===== config.mk =====
export PLATFORM = ihp-sg13g2
export DESIGN_NAME = quad_knob
export DESIGN_NICKNAME = d
export VERILOG_FILES = /design/src/rtl/quad_knob.sv
export SDC_FILE = /design/constraint.sdc
export NUM_CORES = 1
export LEC_CHECK = 0
export BUFFER_PORTS_ARGS = -buffer_cell sg13g2_buf_2
export CORE_MARGIN = 25
export CORE_UTILIZATION = 25
export CTS_CLUSTER_DIAMETER = 120
export DETAILED_ROUTE_END_ITERATION = 10
export GPL_ROUTABILITY_DRIVEN = 0
export PLACE_DENSITY = 0.44
export REMOVE_ABC_BUFFERS = 1
export SLEW_MARGIN = 20
export SYNTH_ARGS = -nofsm -noshare
export SYNTH_HDL_FRONTEND = slang
export SYNTH_SLANG_ARGS = --single-unit

===== constraint.sdc =====
create_clock -name clk -period 1.8 [get_ports clk]
set_clock_uncertainty 0.2 [all_clocks]
set_input_delay 0.45 -clock clk [delete_from_list [all_inputs] [get_ports clk]]
set_output_delay 0.45 -clock clk [all_outputs]
set_load 0.02 [all_outputs]

===== src/rtl/quad_knob.sv =====
// rtl/quad_knob.sv - one rotary-encoder channel: sync, debounce, quadrature decode, level register.
// Optional QUAD_KNOB_WRAP_EN: level wraps modulo 2^WIDTH instead of saturating.
module quad_knob #(
  parameter int WIDTH       = 8,
  parameter int DB_LEN      = 8,
  parameter int RESET_VALUE = 0
) (
  input  logic             clk,
  input  logic             reset,
  input  logic             a,
  input  logic             b,
  output logic [WIDTH-1:0] value,
  output logic             changed,
  output logic             dir,
  output logic             err
);

  typedef enum logic [1:0] {
    S00 = 2'b00,
    S01 = 2'b01,
    S10 = 2'b10,
    S11 = 2'b11
  } quad_t;

  localparam logic signed [3:0] ACC_MAX = 4'sd4;
  localparam logic signed [3:0] ACC_MIN = -4'sd4;
  localparam logic [WIDTH-1:0]  MAX_VAL = '1;
  localparam logic [WIDTH-1:0]  ONE     = WIDTH'(1);
  localparam logic [WIDTH-1:0]  RST_VAL = WIDTH'(RESET_VALUE);

  // Reset asserts asynchronously but is released only on a clock edge.
  logic [1:0] rst_sync;
  logic       rst_n;

  always_ff @(posedge clk or negedge reset) begin
    if (!reset) rst_sync <= 2'b00;
    else        rst_sync <= {rst_sync[0], 1'b1};
  end

  assign rst_n = rst_sync[1];

  logic [1:0]        a_sync, b_sync;
  logic [DB_LEN-1:0] a_hist, b_hist;
  logic              a_db, b_db;

  always_ff @(posedge clk or negedge rst_n) begin
    if (!rst_n) begin
      a_sync <= '0;
      b_sync <= '0;
      a_hist <= '0;
      b_hist <= '0;
      a_db   <= 1'b0;
      b_db   <= 1'b0;
    end else begin
      a_sync <= {a_sync[0], a};
      b_sync <= {b_sync[0], b};
      a_hist <= {a_hist[DB_LEN-2:0], a_sync[1]};
      b_hist <= {b_hist[DB_LEN-2:0], b_sync[1]};
      if (&a_hist)       a_db <= 1'b1;
      else if (~|a_hist) a_db <= 1'b0;
      if (&b_hist)       b_db <= 1'b1;
      else if (~|b_hist) b_db <= 1'b0;
    end
  end

  quad_t                cur, prev;
  logic signed [3:0]    acc, acc_sum, acc_next, step;
  logic                 illegal, commit, up_hit, dn_hit;
  logic [WIDTH-1:0]     value_next;
  logic                 changed_next, dir_next;

  assign cur = quad_t'({a_db, b_db});

  always_ff @(posedge clk or negedge rst_n) begin
    if (!rst_n) begin
      prev    <= S00;
      acc     <= '0;
      value   <= RST_VAL;
      changed <= 1'b0;
      dir     <= 1'b0;
      err     <= 1'b0;
    end else begin
      prev    <= cur;
      acc     <= commit ? 4'sd0 : acc_next;
      value   <= value_next;
      changed <= changed_next;
      dir     <= dir_next;
      err     <= illegal;
    end
  end

  // Forward order is 00 -> 10 -> 11 -> 01 -> 00.
  always_comb begin
    step    = 4'sd0;
    illegal = ((prev ^ cur) == 2'b11);
    case (prev)
      S00: if (cur == S10) step = 4'sd1; else if (cur == S01) step = -4'sd1;
      S10: if (cur == S11) step = 4'sd1; else if (cur == S00) step = -4'sd1;
      S11: if (cur == S01) step = 4'sd1; else if (cur == S10) step = -4'sd1;
      S01: if (cur == S00) step = 4'sd1; else if (cur == S11) step = -4'sd1;
      default: step = 4'sd0;
    endcase
    acc_sum = acc + step;
    if (acc_sum > ACC_MAX)      acc_next = ACC_MAX;
    else if (acc_sum < ACC_MIN) acc_next = ACC_MIN;
    else                        acc_next = acc_sum;
    commit = (cur == S00) && (prev != S00);
    up_hit = commit && (acc_next == ACC_MAX);
    dn_hit = commit && (acc_next == ACC_MIN);
  end

  always_comb begin
    value_next   = value;
    changed_next = 1'b0;
    dir_next     = dir;
    if (up_hit) begin
      dir_next = 1'b1;
`ifdef QUAD_KNOB_WRAP_EN
      value_next   = value + ONE;
      changed_next = 1'b1;
`else
      if (value != MAX_VAL) begin
        value_next   = value + ONE;
        changed_next = 1'b1;
      end
`endif
    end else if (dn_hit) begin
      dir_next = 1'b0;
`ifdef QUAD_KNOB_WRAP_EN
      value_next   = value - ONE;
      changed_next = 1'b1;
`else
      if (value != '0) begin
        value_next   = value - ONE;
        changed_next = 1'b1;
      end
`endif
    end
  end

endmodule

==> results of run 1 <==
==> metal layers <==
| metal | track usage (%) | vias up | share of wire, % |
|---|---|---|---|
| Metal2 | 7.21 | 738 | 49 |
| Metal5 | 0 | - | 0 |
| Metal3 | 5.43 | 24 | 49 |
| Metal1 | - | 853 | - |
| Metal4 | 0 | 0 | 1.6 |
==> worst min path at each step <==
stage,end,startpoint,depth (start not counted)
global route,rst_sync[1],rst_sync[0],0
detailed placement,b_hist[0],b_sync[1],0
floorplan,a_hist[0],a_sync[1],0
global placement,b_hist[0],b_sync[1],0
CTS,b_sync[1],b_sync[0],0
finish,rst_sync[1],rst_sync[0],0
==> cells in the final DEF (no fill, tap or decap), drive strengths merged, types with 7 or more instances in the layout <==
master,netlist,final
nor4,7,7
inv,12,19
a22oi,8,8
and2,10,10
nor2,10,10
a21oi,15,15
nand3,9,9
xnor2,10,10
buf,7,63
o21ai,11,11
dfrbpq,41,41
nand2,12,12
==> registers in the layout, summed over array words and instances (netlist names), 2 cells and up <==
name	count
acc	4
b_sync	2
a_hist	8
rst_sync	2
b_hist	8
value	8
prev	2
a_sync	2
==> power by group <==
group          internal [mW]  total, mW  switching [mW]
combinational          0.139      0.338           0.199
clock                  0.195      0.422           0.226
sequential              1.33       1.40          0.0725
total                   1.67       2.16           0.498
==> logic make-up (layout without fill, tap and decap cells) <==
group,Yosys count,after routing,synth area share [%]
muxes,3,3,1.50
AOI/OAI and AO/OA,43,43,12.3
DFF,41,41,55.2
xor gates and xnor gates,12,12,4.79
and+or+nand+nor,75,75,19.8
other,1,1,0.200
buffers and inverters,19,84,6.23
==> critical path: stages (launching register included) <==
cell	delay, ps
dfrbpq_1	200
xor2_1	190
buf_1	130
nand2_1	60
a221oi_1	170
nand4_1	130
buf_2	110
or2_1	110
buf_2	100
a22oi_1	80
mux2_1	110
==> layout make-up <==
cell class	count	area, um2
fill	960	9930
sequential	41	2010
multi-input combinational	133	1410
timing repair buffer	56	474
clock buffer	9	131
inverter	12	65.3
clock inverter	7	38.1
tie	1	7.26
==> stage by stage <==
stage / hold slack (ps) / util, %
floorplan: -16.4 / -
global placement: -16.4 / 27.1
detailed placement: -14.5 / 27.1
CTS: 1.55 / 28.5
global route: 6.07 / 29.4
finish: -1.30 / 29.4
==> what timing repair did <==
action / in CTS / in global routing
resized for setup: 0 / 9
setup endpoints to repair: 0 / 9
hold endpoints to repair: 2 / 0
setup buffers: 0 / 13
hold buffers: 2 / 0
==> flow_metrics.py, run 1 <==
metrics = {
    "sta": {
        "drv_fanout": 0,
        "finalCritPeriodShare_pct": 94.5,
        "setup_violations": 0,
        "min_period_ps": 1700,
        "slew_headroom_pct": 89.5,
        "hold_violations": 1,
        "fin_setup_tns_ps": 0,
        "whs_ps": -1.30,
        "tightest_slew_ps": 264,
        "max_freq_ghz": 0.588,
        "final.setup.worst_slack_ps": 99.5,
        "maxSlewViolCount": 0,
    },
    "placed_design": {
        "place_inst": 228,
        "dp_hpwl_um": 4350,
        "pre_cts_ws_ps": 19.0,
        "post_dp_cell_area_mm2": 0.00380,
        "port_buffers": 14,
    },
    "global_route": {
        "antenna_found_initial": 0,
        "grt_pass1_wl_um": 9970,
        "grt.overflow.total": 0,
        "grt_usage_pct": 3.12,
        "grt_pass1_vias": 1649,
        "grt_max_degree": 9,
    },
    "synth": {
        "syn_area_mm2": 0.00364,
        "ys_seq_area_share_pct": 55.2,
        "synth-seq-cells": 41,
        "synth_flop_cell": "dfrbpq_1",
        "synthTopCellsByArea": "dfrbpq_1 55%, xnor2_1 4.0%, a21oi_1 3.7%, o21ai_1 2.7%, and2_1 2.5%",
        "synth_top_area_share_pct": 55.2,
        "yosys-top-cells-count": "41 x dfrbpq_1, 15 x a21oi_1, 12 x inv_1",
        "ys_types": 32,
        "synth_cells": 194,
        "yosys.area.top_type": "dfrbpq_1",
        "avgSynthCellArea_um2": 18.8,
        "yosysMostFrequentCell": "dfrbpq_1",
        "yosysWarnings": 1,
    },
    "drt": {
        "vias_per_cell": 6.24,
        "drt_pass1_iterations": 4,
        "drc": 0,
        "final_antenna_net_count": 0,
        "dr_wl_metal4_um": 102,
        "drt_iter0_markers": 149,
        "drt_wl_total_um": 6190,
        "wl_metal2_um": 3070,
        "wire_per_inst_um": 23.9,
        "wl_metal3_um": 3030,
        "vias": 1615,
    },
    "power_and_ir_drop": {
        "power_leakage_nw": 634,
        "irDropWorstVdd_mv": 4.28,
        "power.density_mw_per_mm2": 523,
        "power_mw": 2.16,
    },
    "clock_network": {
        "cts_tree": "done",
        "cts_buffer_depth": 2,
        "cts_inserted_buffers": 9,
        "clk_pin_slew_worst_paths_ps": 50,
        "clock_latency_ps": 240,
        "root_buffer": "buf_4",
        "clock-sinks": 41,
        "cts.htree.levels": 3,
    },
    "die": {
        "io-pin-count": 15,
        "dieHeight_um": 171,
        "initial_core_util_pct": 25.9,
        "nWellTaps": 0,
        "die-area_mm2": 0.0291,
        "core_area_mm2": 0.0141,
        "die-width_um": 171,
        "rows": 31,
    },
    "cells_and_area": {
        "layout.nets": 258,
        "postLayoutCellArea_mm2": 0.00413,
        "syn2layout_area_growth_pct": 13.6,
        "layout-drive-gt1-share_pct": 16.2,
        "num_antenna_cells": 0,
        "instances_no_fill": 259,
    },
    "outcome": {
        "violations": "hold timing",
        "status": "complete, but fails checks",
    },
    "run": {
        "max-cap-violations": 0,
    },
    "setup_path": {
        "worstSetupStartpointType": "register",
        "r2r_cells": 10,
        "crit_path_start": "prev[0]",
        "worst-setup-path-type": "reg -> reg",
        "worstPathMaxFanout": 5,
        "worstPathArrival_ps": 1620,
        "worstReg2RegStart": "prev[0]",
        "endpoint_kind": "register",
        "reg2reg_slack_ps": 100,
        "r2r-end": "value[2]",
        "worstSetupEndpoint": "value[2]",
        "critPathRequiredTime_ps": 1720,
    },
    "hold_path": {
        "hp-class": "reg -> reg",
    },
}
Note: power is estimated with default switching activity, not from simulation.
==> inputs of run 2 (changes only) <==
Settings changed: MAX_ROUTING_LAYER from default to Metal4.
==> run 2 against run 1 <==
  * The flow still finishes with violations (hold timing)
  * Non-clock buffer count unchanged
  * Clock power is 1% higher
  * Die area did not move
  * Setup slack better by 11 ps
  * Count of clock-buffer cells in the layout unchanged
  * Sequential share of layout area did not move
  * First-iteration DRC count shrank 9.4%
  * Sequential cell count is the same
==> flow_metrics.py, run 2 (synthesis results as in run 1) <==
metrics = {
    "setup_path": {
        "path_cells": "xor2_1 > buf_1 > nand2_1 > a221oi_1 > nand4_1 > buf_2 > or2_1 > buf_2 > a22oi_1 > mux2_1",
        "cp_slowest_cell": "dfrbpq_1",
        "reg2reg_slack_ps": 110,
        "crit_top_cell": "buf_2",
        "worstPathArrival_ps": 1610,
        "endpoint_kind": "register",
        "cp_top_family": "buffers and inverters",
        "worstSetupStartpointType": "register",
        "cp_num_buf_inv": 3,
        "cp_slowest_stage_delay_ps": 200,
        "worstPathMaxFanout": 5,
        "critPathRequiredTime_ps": 1720,
        "worst-setup-path-type": "reg -> reg",
    },
    "global_route": {
        "antenna_found_initial": 0,
        "grt_usage_pct": 4.34,
        "grt_max_degree": 9,
        "grt_pass1_vias": 1662,
        "grt_pass1_wl_um": 10000,
        "grt.overflow.total": 0,
    },
    "sta": {
        "maxSlewViolCount": 0,
        "whs_ps": -1.25,
        "setup_violations": 0,
        "min_period_ps": 1690,
        "drv_fanout": 0,
        "finalCritPeriodShare_pct": 93.9,
        "fin_setup_tns_ps": 0,
        "tightest_slew_ps": 264,
        "max_freq_ghz": 0.592,
        "slew_headroom_pct": 89.5,
        "final.setup.worst_slack_ps": 111,
        "hold_violations": 1,
    },
    "drt": {
        "drt_pass1_iterations": 4,
        "wire_per_inst_um": 24.0,
        "drc": 0,
        "drt_wl_total_um": 6200,
        "vias_per_cell": 6.24,
        "wl_metal2_um": 3090,
        "drt_iter0_markers": 135,
        "final_antenna_net_count": 0,
        "vias": 1616,
        "wl_metal3_um": 3020,
        "dr_wl_metal4_um": 94,
    },
    "placed_design": {
        "place_inst": 228,
        "dp_hpwl_um": 4350,
        "port_buffers": 14,
        "pre_cts_ws_ps": 19.0,
        "post_dp_cell_area_mm2": 0.00380,
    },
    "clock_network": {
        "cts_tree": "done",
        "clock_latency_ps": 240,
        "cts_inserted_buffers": 9,
        "root_buffer": "buf_4",
        "clk_pin_slew_worst_paths_ps": 50,
        "clock-sinks": 41,
        "cts.htree.levels": 3,
        "cts_buffer_depth": 2,
    },
    "cells_and_area": {
        "reg.largest.list": "a_hist (8), b_hist (8), value (8)",
        "num_antenna_cells": 0,
        "layout.nets": 258,
        "layout-drive-gt1-share_pct": 16.2,
        "postLayoutCellArea_mm2": 0.00413,
        "final_cell_mix": "41 x dfrbpq_1, 33 x buf_1, 19 x inv_1, 19 x buf_2, 14 x a21oi_1",
        "mostFrequentLayoutCell": "dfrbpq_1",
        "instances_no_fill": 259,
        "syn2layout_area_growth_pct": 13.6,
        "fillers": 960,
    },
    "die": {
        "die-area_mm2": 0.0291,
        "initial_core_util_pct": 25.9,
        "dieHeight_um": 171,
        "die-width_um": 171,
        "io-pin-count": 15,
        "rows": 31,
        "core_area_mm2": 0.0141,
        "nWellTaps": 0,
    },
    "power_and_ir_drop": {
        "power_leakage_nw": 634,
        "power.density_mw_per_mm2": 524,
        "irDropWorstVdd_mv": 4.30,
    },
    "run": {
        "max-cap-violations": 0,
    },
    "outcome": {
        "status": "complete, but fails checks",
        "violations": "hold timing",
    },
    "hold_path": {
        "hp-class": "reg -> reg",
    },
}
run 2: through the flow:
stage | hold slack (ps) | power (mW) | utilization [%]
detailed placement | -14.5 | 1.75 | 27.1
global placement | -16.4 | 1.75 | 27.1
global route | 6.07 | 2.28 | 29.4
finish | -1.25 | 2.17 | 29.4
CTS | 1.55 | 2.18 | 28.5
floorplan | -16.4 | 1.62 | -
run 2: final cells by class:
class	instances	area, um2	share of cell area [%]
clock buffer	9	131	3.16
timing repair buffer	56	474	11.5
sequential	41	2010	48.6
tie	1	7.26	0.176
multi-input combinational	133	1410	34.1
clock inverter	7	38.1	0.922
inverter	12	65.3	1.58
run 2: report_power, final:
part	internal [mW]	total [mW]	switching (mW)
combinational	0.139	0.337	0.198
sequential	1.33	1.40	0.0724
clock	0.196	0.427	0.230
total	1.67	2.17	0.501
run 2: final timing paths:
check,cells past startpoint,from,endpoint
worst max-delay path,10,prev[0],value[2]
worst max register to register,10,prev[0],value[2]
max in group asynchronous,2,rst_sync[1],err
min in group asynchronous,0,rst_sync[1],a_hist[3]
worst min register to register,0,rst_sync[0],rst_sync[1]
worst min-delay path,0,rst_sync[0],rst_sync[1]
run 2: repair_timing:
item,CTS,global route
hold buffers,2,0
setup buffers,0,13
hold endpoints to repair,2,0
resized for setup,0,9
setup endpoints to repair,0,9
run 2: metal layers:
layer,track usage (%),vias to the layer above,part of all wire (%)
Metal5,-,-,0
Metal3,5.43,25,49
Metal2,7.26,740,50
Metal4,0,0,1.5
Metal1,-,851,-
==> inputs of run 3 (changes only) <==
Settings changed: CORE_UTILIZATION 25 to 50, PLACE_DENSITY 0.44 to 0.75.
==> run 3 against run 2 <==
  * Die area is 37% lower
  * Power down 0.99%
  * Sequential share of layout area increased by 0.63 points
  * Critical endpoint is now value[1]
  * Final cell count fell by 1.9%
  * Largest power group unchanged
  * Highest routed layer unchanged
  * Wire length shrank 4.6%
  * Maximum frequency fell by 6.2%
  * The flow finishes with violations (hold timing, setup timing)
  * Count of clock-buffer cells in the layout unchanged
  * Hold slack got worse by 0.64 ps
  * Final area fell by 1.3%
==> flow_metrics.py, run 3 (synthesis results as in run 1) <==
metrics = {
    "sta": {
        "tightest_slew_ps": 260,
        "whs_ps": -1.89,
        "slew_headroom_pct": 89.6,
        "finalCritPeriodShare_pct": 100,
        "setup_violations": 1,
        "drv_fanout": 0,
        "fin_setup_tns_ps": -1.84,
        "min_period_ps": 1800,
        "max_freq_ghz": 0.555,
        "hold_violations": 2,
        "maxSlewViolCount": 0,
        "final.setup.worst_slack_ps": -1.84,
    },
    "cells_and_area": {
        "layout-drive-gt1-share_pct": 16.5,
        "instances_no_fill": 254,
        "final_cell_mix": "41 x dfrbpq_1, 28 x buf_1, 21 x buf_2",
        "syn2layout_area_growth_pct": 12.2,
        "layout.nets": 253,
        "mostFrequentLayoutCell": "dfrbpq_1",
        "reg.largest.list": "a_hist (8), b_hist (8), value (8)",
        "num_antenna_cells": 0,
    },
    "drt": {
        "drt_wl_total_um": 5920,
        "vias": 1668,
        "drc": 0,
        "drt_iter0_markers": 94,
        "wire_per_inst_um": 23.3,
        "vias_per_cell": 6.57,
        "final_antenna_net_count": 0,
        "drt_pass1_iterations": 4,
    },
    "clock_network": {
        "clk_pin_slew_worst_paths_ps": 50,
        "root_buffer": "buf_4",
        "cts_buffer_depth": 2,
        "cts_tree": "done",
        "clock_latency_ps": 230,
        "cts_inserted_buffers": 9,
        "cts.htree.levels": 3,
        "clock-sinks": 41,
    },
    "setup_path": {
        "r2r_cells": 8,
        "critPathRequiredTime_ps": 1720,
        "endpoint_kind": "register",
        "worstSetupEndpoint": "value[1]",
        "worst-setup-path-type": "reg -> reg",
        "crit_path_start": "prev[0]",
        "r2r-end": "value[1]",
        "worstPathMaxFanout": 7,
        "reg2reg_slack_ps": -2,
        "worstPathArrival_ps": 1720,
        "worstSetupStartpointType": "register",
        "worstReg2RegStart": "prev[0]",
    },
    "die": {
        "die-width_um": 135,
        "core_area_mm2": 0.00703,
        "dieHeight_um": 135,
        "io-pin-count": 15,
        "rows": 22,
        "initial_core_util_pct": 51.8,
        "die-area_mm2": 0.0183,
        "nWellTaps": 0,
    },
    "power_and_ir_drop": {
        "power_leakage_nw": 210,
        "seqPwrFrac_pct": 65.5,
        "p_sw_share_pct": 22.3,
        "power.density_mw_per_mm2": 526,
        "irDropWorstVdd_mv": 5.87,
        "cellInternalPower_mw": 1.67,
        "power_mw": 2.15,
        "combPwrFrac_pct": 15.6,
        "p_clk_share_pct": 18.9,
        "switching_power_mw": 0.479,
    },
    "outcome": {
        "status": "complete, but fails checks",
        "violations": "hold timing, setup timing",
    },
    "global_route": {
        "grt_max_degree": 9,
        "grt_usage_pct": 6.24,
        "grt.overflow.total": 0,
        "grt_pass1_wl_um": 9080,
        "grt_pass1_vias": 1590,
        "antenna_found_initial": 0,
    },
    "placed_design": {
        "dp_hpwl_um": 4100,
        "place_inst": 218,
        "port_buffers": 14,
    },
    "run": {
        "max-cap-violations": 0,
    },
    "hold_path": {
        "hp-start": "b_sync[1]",
        "hp-class": "reg -> reg",
    },
}
run 3: cell types whose count changed in the layout (fill, tap and decap cells not counted):
cell	delta
buf_1	-5
nor2_1	+1
dlygate4sd3_1	-1
buf_2	+2
nor2_2	-1
buf_4	-1
run 3: critical path, stage by stage (launching register included):
cell and delay (ps):
dfrbpq_1 210, xor2_1 260, nand4_1 220, a21oi_1 130, nand4_1 130, buf_2 110
or2_1 150, o21ai_1 120, mux2_1 180
run 3: metrics by stage:
| step | utilization (%) | cell area [um2] | hold WS, ps | setup slack [ps] |
|---|---|---|---|---|
| after floorplan | - | 3480 | -16.4 | 118 |
| final | 58.1 | 4080 | -1.89 | -1.84 |
| after CTS | 56.0 | 3930 | 0.293 | 6.32 |
| after detailed placement | 53.1 | 3730 | -15.8 | -48.7 |
| after global placement | 53.1 | 3730 | -15.2 | 39.0 |
| after global routing | 58.1 | 4080 | 3.65 | -93.6 |
run 3: layer usage:
| metal | vias up | GRT usage, % | routed length [um] |
|---|---|---|---|
| Metal1 | 841 | - | - |
| Metal3 | 56 | 7.36 | 2630 |
| Metal4 | 0 | 0 | 300 |
| Metal2 | 771 | 11.0 | 2990 |
| Metal5 | - | - | 0 |
run 3: repair_timing:
action,CTS,global route
resized for setup,1,5
setup buffers,2,17
endpoints found under the hold margin,1,0
setup endpoints to repair,8,9
pin swaps,2,9
hold buffers,1,0
run 3: how the worst min path moves through the flow:
stage	endpoint	slack [ps]	depth (start not counted)
2_1_floorplan	a_hist[0]	-20	0
3_3_place_gp	a_hist[0]	-20	0
3_5_place_dp	a_hist[0]	-20	0
4_1_cts	b_sync[1]	0.3	0
5_1_grt	b_sync[1]	4	0
6_report	b_hist[0]	-2	0
run 3: cell type report:
type | count | area [um2]
Fill cell | 348 | 2940
Sequential cell | 41 | 2010
Multi-Input combinational cell | 133 | 1410
Timing Repair Buffer | 51 | 425
Clock buffer | 9 | 131
Inverter | 12 | 65.3
Clock inverter | 7 | 38.1
Tie cell | 1 | 7.26
run 3: power groups by stage:
stage               clock network [mW]  logic [mW]  registers, mW
finish                           0.404       0.335           1.41
global route                     0.445       0.370           1.42
CTS                              0.412       0.318           1.40
detailed placement                   0       0.315           1.42
global placement                     0       0.314           1.42
floorplan                            0       0.167           1.45
